## config.mk

```make
export PLATFORM = asap7
export DESIGN_NAME = alu_sequencer_flat
export DESIGN_NICKNAME = d
export VERILOG_FILES = /design/src/rtl/never8_pkg.sv /design/src/rtl/alu_sequencer_if.sv /design/src/rtl/alu_sequencer.sv /design/src/flat_wrapper.sv
export SDC_FILE = /design/constraint.sdc
export NUM_CORES = 1
export LEC_CHECK = 0
export BUFFER_PORTS_ARGS = -buffer_cell BUFx4_ASAP7_75t_R
export CORE_UTILIZATION = 52
export CORNER = TC
export DETAILED_ROUTE_END_ITERATION = 16
export PLACE_DENSITY = 0.81
export SYNTH_ARGS = -nofsm -noshare
export SYNTH_HDL_FRONTEND = slang
export SYNTH_SLANG_ARGS = --single-unit
```

## constraint.sdc

```tcl
# times in ps, capacitances in fF
create_clock -name clk -period 230 [get_ports clk]
set_input_delay 34.5 -clock clk [delete_from_list [all_inputs] [get_ports clk]]
set_output_delay 34.5 -clock clk [all_outputs]
set_load 1 [all_outputs]
```

## src/rtl/never8_pkg.sv

```systemverilog
// never8_pkg
// Shared definitions for the 8-bit accumulator sequencer:
//   - ALU opcode constants driven onto alu_opcode
//   - instruction field positions ([7:5] opcode, [4:0] immediate)
//   - sequencer FSM state enum
// No ports; imported by the interface, core and testbench.
package never8_pkg;

  // ALU opcodes carried in instruction bits [7:5]
  localparam logic [2:0] OP_SOMA  = 3'b000;
  localparam logic [2:0] OP_SUB   = 3'b001;
  localparam logic [2:0] OP_AND   = 3'b010;
  localparam logic [2:0] OP_OR    = 3'b011;
  localparam logic [2:0] OP_XOR   = 3'b100;
  localparam logic [2:0] OP_NOT   = 3'b101;
  localparam logic [2:0] OP_SHL   = 3'b110;
  localparam logic [2:0] OP_PASSA = 3'b111;

  // Instruction field positions
  localparam int INSTR_OP_MSB  = 7;
  localparam int INSTR_OP_LSB  = 5;
  localparam int INSTR_IMM_MSB = 4;
  localparam int INSTR_IMM_LSB = 0;

  typedef enum logic [1:0] {
    ST_IDLE,
    ST_ISSUE,
    ST_CAPTURE,
    ST_RESP
  } seq_state_t;

  function automatic logic [2:0] instr_opcode(input logic [7:0] instr);
    return instr[INSTR_OP_MSB:INSTR_OP_LSB];
  endfunction

  function automatic logic [4:0] instr_imm(input logic [7:0] instr);
    return instr[INSTR_IMM_MSB:INSTR_IMM_LSB];
  endfunction

endpackage

```

## src/rtl/alu_sequencer_if.sv

```systemverilog
// alu_sequencer_if
// Bundles every non-clock signal of the sequencer:
//   instruction input  : in_valid, in_ready, in_instr[7:0], in_skipz
//   accumulator load   : ld_en, ld_data[7:0]
//   external ALU       : alu_opcode[2:0], alu_a[4:0], alu_b[7:0] out;
//                        alu_data_out[7:0], alu_zflag, alu_c back in
//   result output      : out_valid, out_ready, out_data[7:0], out_z, out_c,
//                        out_skipped
//   status             : busy
// slave  = the sequencer core, master = the environment (ALU, producer, consumer).
interface alu_sequencer_if;
  logic       in_valid;
  logic       in_ready;
  logic [7:0] in_instr;
  logic       in_skipz;
  logic       ld_en;
  logic [7:0] ld_data;
  logic [2:0] alu_opcode;
  logic [4:0] alu_a;
  logic [7:0] alu_b;
  logic [7:0] alu_data_out;
  logic       alu_zflag;
  logic       alu_c;
  logic       out_valid;
  logic       out_ready;
  logic [7:0] out_data;
  logic       out_z;
  logic       out_c;
  logic       out_skipped;
  logic       busy;

  modport slave (
    input  in_valid, in_instr, in_skipz, ld_en, ld_data,
    input  alu_data_out, alu_zflag, alu_c, out_ready,
    output in_ready, alu_opcode, alu_a, alu_b,
    output out_valid, out_data, out_z, out_c, out_skipped, busy
  );

  modport master (
    output in_valid, in_instr, in_skipz, ld_en, ld_data,
    output alu_data_out, alu_zflag, alu_c, out_ready,
    input  in_ready, alu_opcode, alu_a, alu_b,
    input  out_valid, out_data, out_z, out_c, out_skipped, busy
  );
endinterface

```

## src/rtl/alu_sequencer.sv

```systemverilog
// alu_sequencer
// Sequences one 8-bit instruction at a time through an external ALU and keeps
// the accumulator plus Z/C flags.  IDLE -> ISSUE (ALU_SETTLE cycles) ->
// CAPTURE -> RESP, or IDLE -> RESP directly for a skipped conditional
// instruction (in_skipz with Z set).
// Ports:
//   clk  : single clock, rising edge
//   rst  : synchronous active-high reset
//   bus  : alu_sequencer_if.slave (instruction in, load, ALU, result out, busy)
// Parameters:
//   ACC_RESET  : accumulator value after reset
//   ALU_SETTLE : cycles (1..4) the ALU inputs are held before capture
module alu_sequencer
  import never8_pkg::*;
#(
  parameter logic [7:0] ACC_RESET  = 8'h00,
  parameter int         ALU_SETTLE = 1
) (
  input  logic           clk,
  input  logic           rst,
  alu_sequencer_if.slave bus
);

  localparam logic [1:0] SETTLE_INIT = 2'(ALU_SETTLE - 1);

  seq_state_t state_q, state_d;
  logic [7:0] acc_q, acc_d;
  logic       z_q, z_d;
  logic       c_q, c_d;
  logic [1:0] cnt_q, cnt_d;
  logic [7:0] instr_q, instr_d;
  logic       skipped_q, skipped_d;
  // Copies of the ALU inputs from the most recent ISSUE, so the ALU keeps
  // seeing the last issued operation outside ISSUE, even across a skip.
  logic [2:0] hold_op_q, hold_op_d;
  logic [4:0] hold_a_q, hold_a_d;
  logic [7:0] hold_b_q, hold_b_d;

  // Next-state logic.  The ALU result is only looked at in CAPTURE, and the
  // load port only in IDLE when no instruction is being accepted.
  always_comb begin
    state_d   = state_q;
    acc_d     = acc_q;
    z_d       = z_q;
    c_d       = c_q;
    cnt_d     = cnt_q;
    instr_d   = instr_q;
    skipped_d = skipped_q;
    hold_op_d = hold_op_q;
    hold_a_d  = hold_a_q;
    hold_b_d  = hold_b_q;

    unique case (state_q)
      ST_IDLE: begin
        if (bus.in_valid) begin
          instr_d = bus.in_instr;
          if (bus.in_skipz && z_q) begin
            skipped_d = 1'b1;
            state_d   = ST_RESP;
          end else begin
            skipped_d = 1'b0;
            cnt_d     = SETTLE_INIT;
            state_d   = ST_ISSUE;
          end
        end else if (bus.ld_en) begin
          acc_d = bus.ld_data;
        end
      end
      ST_ISSUE: begin
        hold_op_d = instr_opcode(instr_q);
        hold_a_d  = instr_imm(instr_q);
        hold_b_d  = acc_q;
        if (cnt_q == 2'd0) begin
          state_d = ST_CAPTURE;
        end else begin
          cnt_d = cnt_q - 2'd1;
        end
      end
      ST_CAPTURE: begin
        acc_d   = bus.alu_data_out;
        z_d     = bus.alu_zflag;
        c_d     = bus.alu_c;
        state_d = ST_RESP;
      end
      ST_RESP: begin
        if (bus.out_ready) begin
          state_d = ST_IDLE;
        end
      end
      default: state_d = ST_IDLE;
    endcase
  end

  // State register; reset aborts whatever instruction is in flight.
  always_ff @(posedge clk) begin
    if (rst) begin
      state_q   <= ST_IDLE;
      acc_q     <= ACC_RESET;
      z_q       <= 1'b0;
      c_q       <= 1'b0;
      cnt_q     <= 2'd0;
      instr_q   <= 8'h00;
      skipped_q <= 1'b0;
      hold_op_q <= 3'd0;
      hold_a_q  <= 5'd0;
      hold_b_q  <= 8'h00;
    end else begin
      state_q   <= state_d;
      acc_q     <= acc_d;
      z_q       <= z_d;
      c_q       <= c_d;
      cnt_q     <= cnt_d;
      instr_q   <= instr_d;
      skipped_q <= skipped_d;
      hold_op_q <= hold_op_d;
      hold_a_q  <= hold_a_d;
      hold_b_q  <= hold_b_d;
    end
  end

  // ALU inputs come only from registers: the instruction register and the
  // accumulator during ISSUE (stable, since neither changes there), the held
  // copies elsewhere.
  always_comb begin
    if (state_q == ST_ISSUE) begin
      bus.alu_opcode = instr_opcode(instr_q);
      bus.alu_a      = instr_imm(instr_q);
      bus.alu_b      = acc_q;
    end else begin
      bus.alu_opcode = hold_op_q;
      bus.alu_a      = hold_a_q;
      bus.alu_b      = hold_b_q;
    end
  end

  // in_ready is masked by rst so nothing is offered during the reset cycle.
  assign bus.in_ready    = (state_q == ST_IDLE) && !rst;
  assign bus.out_valid   = (state_q == ST_RESP);
  assign bus.busy        = (state_q != ST_IDLE);
  assign bus.out_data    = acc_q;
  assign bus.out_z       = z_q;
  assign bus.out_c       = c_q;
  assign bus.out_skipped = skipped_q;

endmodule

```

## src/flat_wrapper.sv

```systemverilog
// flat-port wrapper written by rule: the top's interface ports become plain ports
module alu_sequencer_flat import never8_pkg::*;
#(
  parameter logic [7:0] ACC_RESET  = 8'h00,
  parameter int         ALU_SETTLE = 1
)
  (clk, rst, bus_in_valid, bus_in_instr, bus_in_skipz, bus_ld_en, bus_ld_data, bus_alu_data_out, bus_alu_zflag, bus_alu_c, bus_out_ready, bus_in_ready, bus_alu_opcode, bus_alu_a, bus_alu_b, bus_out_valid, bus_out_data, bus_out_z, bus_out_c, bus_out_skipped, bus_busy);
  alu_sequencer_if bus_i ();
  input  logic clk;
  input  logic rst;
  input wire logic [$bits(bus_i.in_valid)-1:0] bus_in_valid;
  input wire logic [$bits(bus_i.in_instr)-1:0] bus_in_instr;
  input wire logic [$bits(bus_i.in_skipz)-1:0] bus_in_skipz;
  input wire logic [$bits(bus_i.ld_en)-1:0] bus_ld_en;
  input wire logic [$bits(bus_i.ld_data)-1:0] bus_ld_data;
  input wire logic [$bits(bus_i.alu_data_out)-1:0] bus_alu_data_out;
  input wire logic [$bits(bus_i.alu_zflag)-1:0] bus_alu_zflag;
  input wire logic [$bits(bus_i.alu_c)-1:0] bus_alu_c;
  input wire logic [$bits(bus_i.out_ready)-1:0] bus_out_ready;
  output wire logic [$bits(bus_i.in_ready)-1:0] bus_in_ready;
  output wire logic [$bits(bus_i.alu_opcode)-1:0] bus_alu_opcode;
  output wire logic [$bits(bus_i.alu_a)-1:0] bus_alu_a;
  output wire logic [$bits(bus_i.alu_b)-1:0] bus_alu_b;
  output wire logic [$bits(bus_i.out_valid)-1:0] bus_out_valid;
  output wire logic [$bits(bus_i.out_data)-1:0] bus_out_data;
  output wire logic [$bits(bus_i.out_z)-1:0] bus_out_z;
  output wire logic [$bits(bus_i.out_c)-1:0] bus_out_c;
  output wire logic [$bits(bus_i.out_skipped)-1:0] bus_out_skipped;
  output wire logic [$bits(bus_i.busy)-1:0] bus_busy;
  assign bus_i.in_valid = bus_in_valid;
  assign bus_i.in_instr = bus_in_instr;
  assign bus_i.in_skipz = bus_in_skipz;
  assign bus_i.ld_en = bus_ld_en;
  assign bus_i.ld_data = bus_ld_data;
  assign bus_i.alu_data_out = bus_alu_data_out;
  assign bus_i.alu_zflag = bus_alu_zflag;
  assign bus_i.alu_c = bus_alu_c;
  assign bus_i.out_ready = bus_out_ready;
  assign bus_in_ready = bus_i.in_ready;
  assign bus_alu_opcode = bus_i.alu_opcode;
  assign bus_alu_a = bus_i.alu_a;
  assign bus_alu_b = bus_i.alu_b;
  assign bus_out_valid = bus_i.out_valid;
  assign bus_out_data = bus_i.out_data;
  assign bus_out_z = bus_i.out_z;
  assign bus_out_c = bus_i.out_c;
  assign bus_out_skipped = bus_i.out_skipped;
  assign bus_busy = bus_i.busy;
  alu_sequencer #(.ACC_RESET(ACC_RESET), .ALU_SETTLE(ALU_SETTLE)) u_core (.clk(clk), .rst(rst), .bus(bus_i));
endmodule
```

== After elaboration in Yosys (flattened, before gate mapping) ==
Index checks and enable logic that the tools add are counted.

* Output and inout bits: 30
* Word-level logic and storage cells: 49
* Bits of input ports: 32
* Register bits: 39

* Equality and inequality tests: 10
* Reduce and logical (&&, ||, !) cells: 12
* Muxes and demuxes: 16
* Add/subtract/negate cells: 1

{| class="wikitable"
|+ Operator list
! kind !! count
|-
| 2-to-1 mux 8 bit || 3
|-
| one-hot mux 8 bit (2 select lines) || 1
|-
| 2-to-1 mux 2 bit || 7
|-
| != test 2 bit, second input constant || 6
|-
| one-hot mux 2 bit (4 select lines) || 1
|-
| AND reduction 3 bit || 2
|-
| nonzero test 2 bit || 3
|-
| 2-to-1 mux 5 bit || 1
|-
| equality test 2 bit, second input constant || 2
|-
| logical NOT 2 bit || 2
|-
| one-hot mux 2 bit (2 select lines) || 1
|-
| AND reduction 4 bit || 1
|-
| 2-to-1 mux 3 bit || 1
|-
| equality test 2 x 1 -> 1 bit, second input constant || 1
|-
| logical AND 1 bit || 2
|-
| != test 2 x 1 -> 1 bit, second input constant || 1
|-
| AND reduction 2 bit || 1
|-
| subtractor 2 x 1 -> 2 bit, second input constant || 1
|-
| logical NOT 1 bit || 1
|-
| 2-to-1 mux 1 bit || 1
|}

== Depth between registers and ports, before layout ==
Gate-level depths: netlist of run 1.

* Word-level depth: 4
* Depth in mapped cells: 7
* Mapped depth without buffers: 4

== Worst setup path after synthesis of run 1 ==
OpenSTA, ideal clock, no wires.

* Kind: register to register
* From: register u_core.state_q[1]
* To: register u_core.acc_q[0] (netlist: u_core.bus.out_data[0])
* Required time: 209.7 ps
* Path buffers: 0
* Library setup time: 20.3 ps
* Stages on the path, launching flop included: 5
* Slack: 12.6 ps
* Arrival: 197.1 ps
* Clock period less this slack: 217.4 ps
* Path through: DFFHQNx1 -> INVx2 -> AOI21x1 -> NOR2x1 -> AOI211x1

* Word-level cells in the longest chain between the ends: 3
* Elaborated cells on any way between the ends: 7
* Classes of those cells: eq/ne: 3; mux: 1; reduce/logical: 3

{| class="wikitable"
|+ Ends and longest elaborated chain
! what !! RTL line !! text
|-
| from (decl) || alu_sequencer.sv:26 || <nowiki>seq_state_t state_q, state_d;</nowiki>
|-
| from (signal assigned) || alu_sequencer.sv:108 || <nowiki>state_q <= state_d;</nowiki>
|-
| equality test 2 bit / logical NOT 2 bit (equally long branches) || alu_sequencer.sv:53 || <nowiki>unique case (state_q)</nowiki>
|-
| nonzero test 2 bit (no source line) / != test 2 bit (equally long branches) || -- ||
|-
| AND reduction 3 bit (no source line) || -- ||
|-
| to (signal assigned) || alu_sequencer.sv:98 || <nowiki>acc_q <= ACC_RESET;</nowiki>
|-
| to (signal assigned) || alu_sequencer.sv:109 || <nowiki>acc_q <= acc_d;</nowiki>
|-
| to (decl) || alu_sequencer.sv:27 || <nowiki>logic [7:0] acc_q, acc_d;</nowiki>
|}

Parallel ways exist; a longest one is shown, timed or not.
A chain may end at the register's enable or synchronous reset.

== Worst setup path in the final report of run 1 ==
* From: register u_core.state_q[0]
* To: output port bus_alu_b[4]

* Word-level cells in the longest chain between the ends: 2

{| class="wikitable"
|+ Ends and longest elaborated chain
! what !! RTL line !! text
|-
| equality test 2 x 1 -> 1 bit || alu_sequencer.sv:125 || <nowiki>if (state_q == ST_ISSUE) begin</nowiki>
|-
| 2-to-1 mux 8 bit || alu_sequencer.sv:125 ||
|-
| to (decl) || flat_wrapper.sv:23 || <nowiki>output wire logic [$bits(bus_i.alu_b)-1:0] bus_alu_b;</nowiki>
|}

No other way between the ends.

==> results of run 1 <==
-- area by class of cell --
class                           instances  area, um^2  area share [%]
Clock buffer                            8       1.079           2.856
Inverter                               17      0.8019           2.123
Multi-Input combinational cell        125       13.47           35.66
Sequential cell                        39       11.37           30.10
Tap cell                               52       1.516           4.014
Timing Repair Buffer                   86       9.535           25.24
-- how the worst max path moves through the flow --
stage	startpoint	endpoint	depth (start not counted)
after floorplan	u_core.state_q[1]	u_core.bus.out_data[0]	4
after global placement	u_core.state_q[1]	bus_alu_a[0]	5
after detailed placement	u_core.state_q[1]	bus_alu_a[0]	5
after CTS	u_core.state_q[0]	bus_alu_b[5]	5
after global routing	u_core.state_q[0]	bus_alu_b[1]	5
final	u_core.state_q[0]	bus_alu_b[4]	5
-- registers in the layout, summed over array words and instances, names as in the netlist --
| signal | flops |
|---|---|
| u_core.bus.out_c | 1 |
| u_core.hold_op_q | 3 |
| u_core.bus.out_skipped | 1 |
| u_core.hold_a_q | 5 |
| u_core.cnt_q | 2 |
| u_core.state_q | 2 |
| u_core.hold_b_q | 8 |
| u_core.instr_q | 8 |
| u_core.bus.out_z | 1 |
| u_core.bus.out_data | 8 |
-- per-layer routing --
layer / up-vias / share of wire, %
M4: 36 / 9.2
M7: - / 0
M1: 826 / -
M3: 113 / 46
M6: 0 / 0
M5: 0 / 5.4
M2: 1053 / 39
-- what timing repair did --
action,in CTS,in global routing
cloned,1,0
setup buffers,13,3
gates resized for setup,41,5
setup endpoints to repair,19,28
pin swaps,13,6
-- placed cells by master, fill, tap and decap left out, drive strengths merged --
master / count
AOI21: 28
OR2: 1
INV: 17
OR4: 1
OR3: 2
AND2: 16
NOR2: 3
OA211: 13
OAI21: 1
OA21: 9
BUF: 94
NAND2: 12
AO21: 4
DFFHQN: 39
AOI211: 8
AND3: 27
-- critical path, delay by kind of cell, from the launching register on --
kind | cells | cell delay [ps]
DFF | 1 | 63
buffers and inverters | 3 | 72
AOI/OAI and AO/OA | 1 | 14
and+or+nand+nor | 1 | 28
-- power by group --
group	internal [mW]	switching (mW)	leakage [nW]	total (mW)
clock	0.0875	0.0665	1.43	0.154
combinational	0.155	0.116	25.6	0.270
sequential	0.243	0.0171	8.77	0.260
total	0.485	0.199	35.8	0.684
-- cell families after synthesis --
group	after synthesis
flip-flops	39
buffers and inverters	31
AND/OR/NAND/NOR	62
AO/OA/AOI/OAI	63
-- stage by stage --
step | total power [mW] | TNS, ps | instance area [um^2] | worst slack [ps] | hold slack (ps)
after floorplan | 0.4213 | 0 | 26.77 | 12.56 | 48.83
after global placement | 0.5051 | 0 | 34.53 | 15.52 | 66.40
after detailed placement | 0.5065 | 0 | 34.53 | 13.10 | 67.29
after CTS | 0.6871 | -569.8 | 37.88 | -35.38 | 10.41
after global routing | 0.7033 | -726.1 | 37.78 | -46.69 | 9.755
final | 0.6840 | -548.2 | 37.78 | -36.50 | 11.75
==> flow_metrics.env, run 1 <==
export IMPL_synth_top_cell_area_share_pct=42.48
export IMPL_grt_ovfl_total=0
export IMPL_setup_viol=17
export IMPL_power_leakage_nw=35.83
export IMPL_cts_sinks=39
export IMPL_cts_max_level=2
export IMPL_grt_util_m4_pct=3.688
export IMPL_routed_wl_um=534
export IMPL_finalCritPeriodShare_pct=115.9
export IMPL_startpoint_type="flip-flop"
export IMPL_core_um2=50.04
export IMPL_crit_chain="INVx2 -> BUFx6f -> AND3x1 -> AOI21x1 -> BUFx4f"
export IMPL_m2_length_um=207
export IMPL_insertion_delay_ps=53
export IMPL_min_period_ps=266.5
export IMPL_clkTransAtPathRegs_ps=37
export IMPL_status="finished, violations left"
export IMPL_synth_seq_cells=39
export IMPL_path_max_fanout=7
export IMPL_fin_ws_ps=-36.50
export IMPL_synth_xor_area_share_pct=0
export IMPL_viasPerCell=6.202
export IMPL_critPathSlowestCell="DFFHQNx1"
export IMPL_cp_required_ps=196
export IMPL_worst_slew_pin_slew_ps=57.17
export IMPL_dp_cells=308
export IMPL_worstHoldStart="bus_ld_data[6]"
export IMPL_arrival_ps=232
export IMPL_grt_max_degree=23
export IMPL_dr_wl_m3_um=248
export IMPL_initial_core_util_pct=53.50
export IMPL_r2r_start="u_core.state_q[0]"
export IMPL_drt_pass1_iter_count=4
export IMPL_synth_comb_area_leader="compound AO/OA/AOI/OAI gates"
export IMPL_synth_fa_ha_area_share_pct=0
export IMPL_antenna_cells=0
export IMPL_grt_setup_unrepaired="true"
export IMPL_maxSlewViolCount=0
export IMPL_drc=0
export IMPL_wl_per_cell_um=1.633
export IMPL_yosysSeqAreaShare_pct=42.48
export IMPL_end_kind="output port"
export IMPL_m2_usage_pct=17.70
export IMPL_area_growth_pct=41.12
export IMPL_hold_buffers=0
export IMPL_synth_top_area_cell="DFFHQNx1"
export IMPL_finalNonFillerCells=327
export IMPL_synth_nets=227
export IMPL_ir_worst_vdd_mv=4.308
export IMPL_synth_compound_area_share_pct=28.27
export IMPL_synth_area_um2=26.77
export IMPL_ys_top_cells_by_area="DFFHQNx1, AOI21x1, AND3x1"
export IMPL_r2r_end="u_core.state_q[1]"
export IMPL_dr_first_iter_drc_count=58
export IMPL_critPathMaxStageDelay_ps=63
export IMPL_grtUsagem3_pct=14.90
export IMPL_synth_commonest_cells="DFFHQNx1, AOI21x1, AND3x1"
export IMPL_reg2reg_depth=6
export IMPL_ios=62
export IMPL_hpwlAfterDp_um=394.7
export IMPL_clk_path_buf_depth=2
export IMPL_powerDensity_mw_per_mm2=18110
export IMPL_hold_class="in -> reg"
export IMPL_dieArea_um2=84.16
export IMPL_synthArstFlopShare_pct=0
export IMPL_layout_nets=306
export IMPL_routed_via_count=2028
export IMPL_yosysUniqueCellTypes=21
export IMPL_die_h_um=9.174
export IMPL_port_buffers=61
export IMPL_worst_clock_skew_ps=5.022
export IMPL_yosysMostFrequentCell="DFFHQNx1"
export IMPL_final_layout_size_suffix_gt1_share_pct=51.64
export IMPL_antenna_left=0
export IMPL_busiest_layer="M2"
export IMPL_cts_buffers=5
export IMPL_r2r_slack_ps=3
export IMPL_netlist_instances=195
export IMPL_dr_wl_m4_um=49
export IMPL_fmax_ghz=3.752
export IMPL_synth_warnings=1
export IMPL_holdPathEnd="u_core.bus.out_data[6]"
export IMPL_ys_flop_type="DFFHQNx1"
export IMPL_maxCapViolations=0
export IMPL_cts_tree="built"
export IMPL_grt_pass1_wl_um=892
export IMPL_violations="setup timing"
export IMPL_relSlewSlack_pct=82.13
export IMPL_final_core_util_pct=75.50
export IMPL_worstSetupPathType="reg -> out"
export IMPL_chipWidth_um=9.174
export IMPL_hold_depth=3
export IMPL_cts_root_buf="BUFx2"
export IMPL_gp_congestion=0.5264
export IMPL_fillCellCount=244
export IMPL_grt_total_usage_pct=8.152
export IMPL_hold_viol_final=0
export IMPL_grt_pass1_vias=1999
export IMPL_num_rows=26
export IMPL_synthSimpleGateAreaFrac_pct=20.75
export IMPL_synth_avg_cell_area_um2=0.1373
(Power assumes the default switching activity.)
==> run 2, diff against run 1 <==
- REMOVE_ABC_BUFFERS: not set -> 1
- clock period: 230 -> 270 ps (I/O delays scaled with it)
==> flow_metrics.env, run 2 (synthesized netlist as in run 1, its figures left out) <==
export IMPL_status="finished, final reports clean"
export IMPL_initial_core_util_pct=53.50
export IMPL_hold_ws_ps=13.08
export IMPL_drc=0
export IMPL_dieArea_um2=84.16
export IMPL_drt_pass1_iter_count=2
export IMPL_num_rows=26
export IMPL_antenna_cells=0
export IMPL_insertion_delay_ps=52
export IMPL_maxSlewViolCount=0
export IMPL_final_layout_size_suffix_gt1_share_pct=49.44
export IMPL_grt_pass1_vias=1916
export IMPL_busiest_layer="M2"
export IMPL_chipWidth_um=9.174
export IMPL_cts_tree="built"
export IMPL_multiInputGateArea_um2=13.18
export IMPL_fillCellCount=270
export IMPL_ir_worst_vdd_mv=3.336
export IMPL_hold_viol_final=0
export IMPL_core_um2=50.04
export IMPL_die_h_um=9.174
export IMPL_cts_max_level=2
export IMPL_min_period_ps=269.3
export IMPL_powerDensity_mw_per_mm2=14710
export IMPL_ios=62
export IMPL_grt_max_degree=20
export IMPL_worst_clock_skew_ps=4.555
export IMPL_power_uw=532.0
export IMPL_clkTransAtPathRegs_ps=34
export IMPL_grt_pass1_wl_um=851
export IMPL_final_core_util_pct=72.29
export IMPL_setup_viol=0
export IMPL_cts_sinks=39
export IMPL_cts_root_buf="BUFx2"
export IMPL_worstSetupPathType="reg -> out"
export IMPL_viasPerCell=6.308
export IMPL_regArea_um2=11.39
export IMPL_worst_slew_pin_slew_ps=101.4
export IMPL_maxCapViolations=0
export IMPL_clk_path_buf_depth=2
export IMPL_cp_required_ps=230
export IMPL_grt_util_m4_pct=2.778
export IMPL_grt_ovfl_total=0
export IMPL_routed_via_count=2025
export IMPL_arrival_ps=229
export IMPL_dr_first_iter_drc_count=41
export IMPL_hpwlAfterDp_um=385.9
export IMPL_gp_congestion=0.5319
export IMPL_final_common_cell="BUFx4"
export IMPL_wl_per_cell_um=1.626
export IMPL_path_max_fanout=8
export IMPL_hold_class="in -> reg"
export IMPL_area_growth_pct=35.13
export IMPL_grtUsagem3_pct=14.94
export IMPL_grt_total_usage_pct=7.730
export IMPL_antenna_left=0
export IMPL_fmax_ghz=3.713
export IMPL_m2_usage_pct=16.88
export IMPL_layout_common_cells="BUFx4, DFFHQNx1, AOI21x1"
export IMPL_power_leakage_nw=33.12
export IMPL_finalCritPeriodShare_pct=99.76
export IMPL_layout_nets=301
export IMPL_cts_buffers=5
export IMPL_grt_setup_unrepaired="true"
export IMPL_relSlewSlack_pct=68.31
export IMPL_startpoint_type="flip-flop"
export IMPL_port_buffers=61
export IMPL_end_kind="output port"
export IMPL_routed_wl_um=522
==> run 2: critical path, cell delays in order (launching register included) <==
cell and delay, ps:
DFFHQNx1 66, INVx3 24, BUFx6f 24, AND3x1 28
AOI21x1 14, BUFx4f 21
==> run 2: path summary, 6_finish.rpt <==
kind | endpoint | depth (start not counted) | slack, ps | from
worst max-delay path | bus_alu_b[3] | 5 | 0.7 | u_core.state_q[0]
worst min-delay path | u_core.cnt_q[0] | 2 | 13 | rst
worst max register to register | u_core.bus.out_data[7] | 6 | 14 | u_core.state_q[1]
worst min register to register | u_core.hold_a_q[3] | 2 | 68 | u_core.hold_a_q[3]
==> run 2: area by class of cell <==
class	instances	area share, %
sequential	39	31.48
inverter	17	2.177
timing repair buffer	81	23.82
multi-input combinational	125	36.44
tap	52	4.192
clock buffer	7	1.894
==> run 2: metal layers <==
layer	vias up	part of all wire, %	routed length, um
M1	815	-	-
M2	1056	38	198
M3	109	49	258
M4	45	7.1	37
M5	0	5.2	27
M6	0	0	0
M7	-	0	0
==> run 2: report_power, final <==
part           internal [mW]  switching [mW]
clock                 0.0412          0.0526
combinational          0.123          0.0931
sequential             0.207          0.0153
total                  0.371           0.161
==> run 2: metrics by stage <==
stage,instance area (um^2),TNS (ps),worst slack (ps),cells
6_report,36.17,0,0.6554,321
5_1_grt,36.17,-114.8,-7.985,321
4_1_cts,35.46,0,0.5323,315
3_5_place_dp,33.74,0,26.51,301
3_3_place_gp,33.74,0,29.76,301
2_1_floorplan,25.27,-1171,-40.76,181
==> run 2: timing repair <==
| item | 4_1_cts | 5_1_grt |
|---|---|---|
| setup buffers | 7 | 5 |
| endpoints found under the setup margin | 16 | 17 |
| gates resized for setup | 21 | 6 |
| hold buffers | 0 | 0 |
| pin swaps | 1 | 0 |
| gates cloned | 0 | 1 |
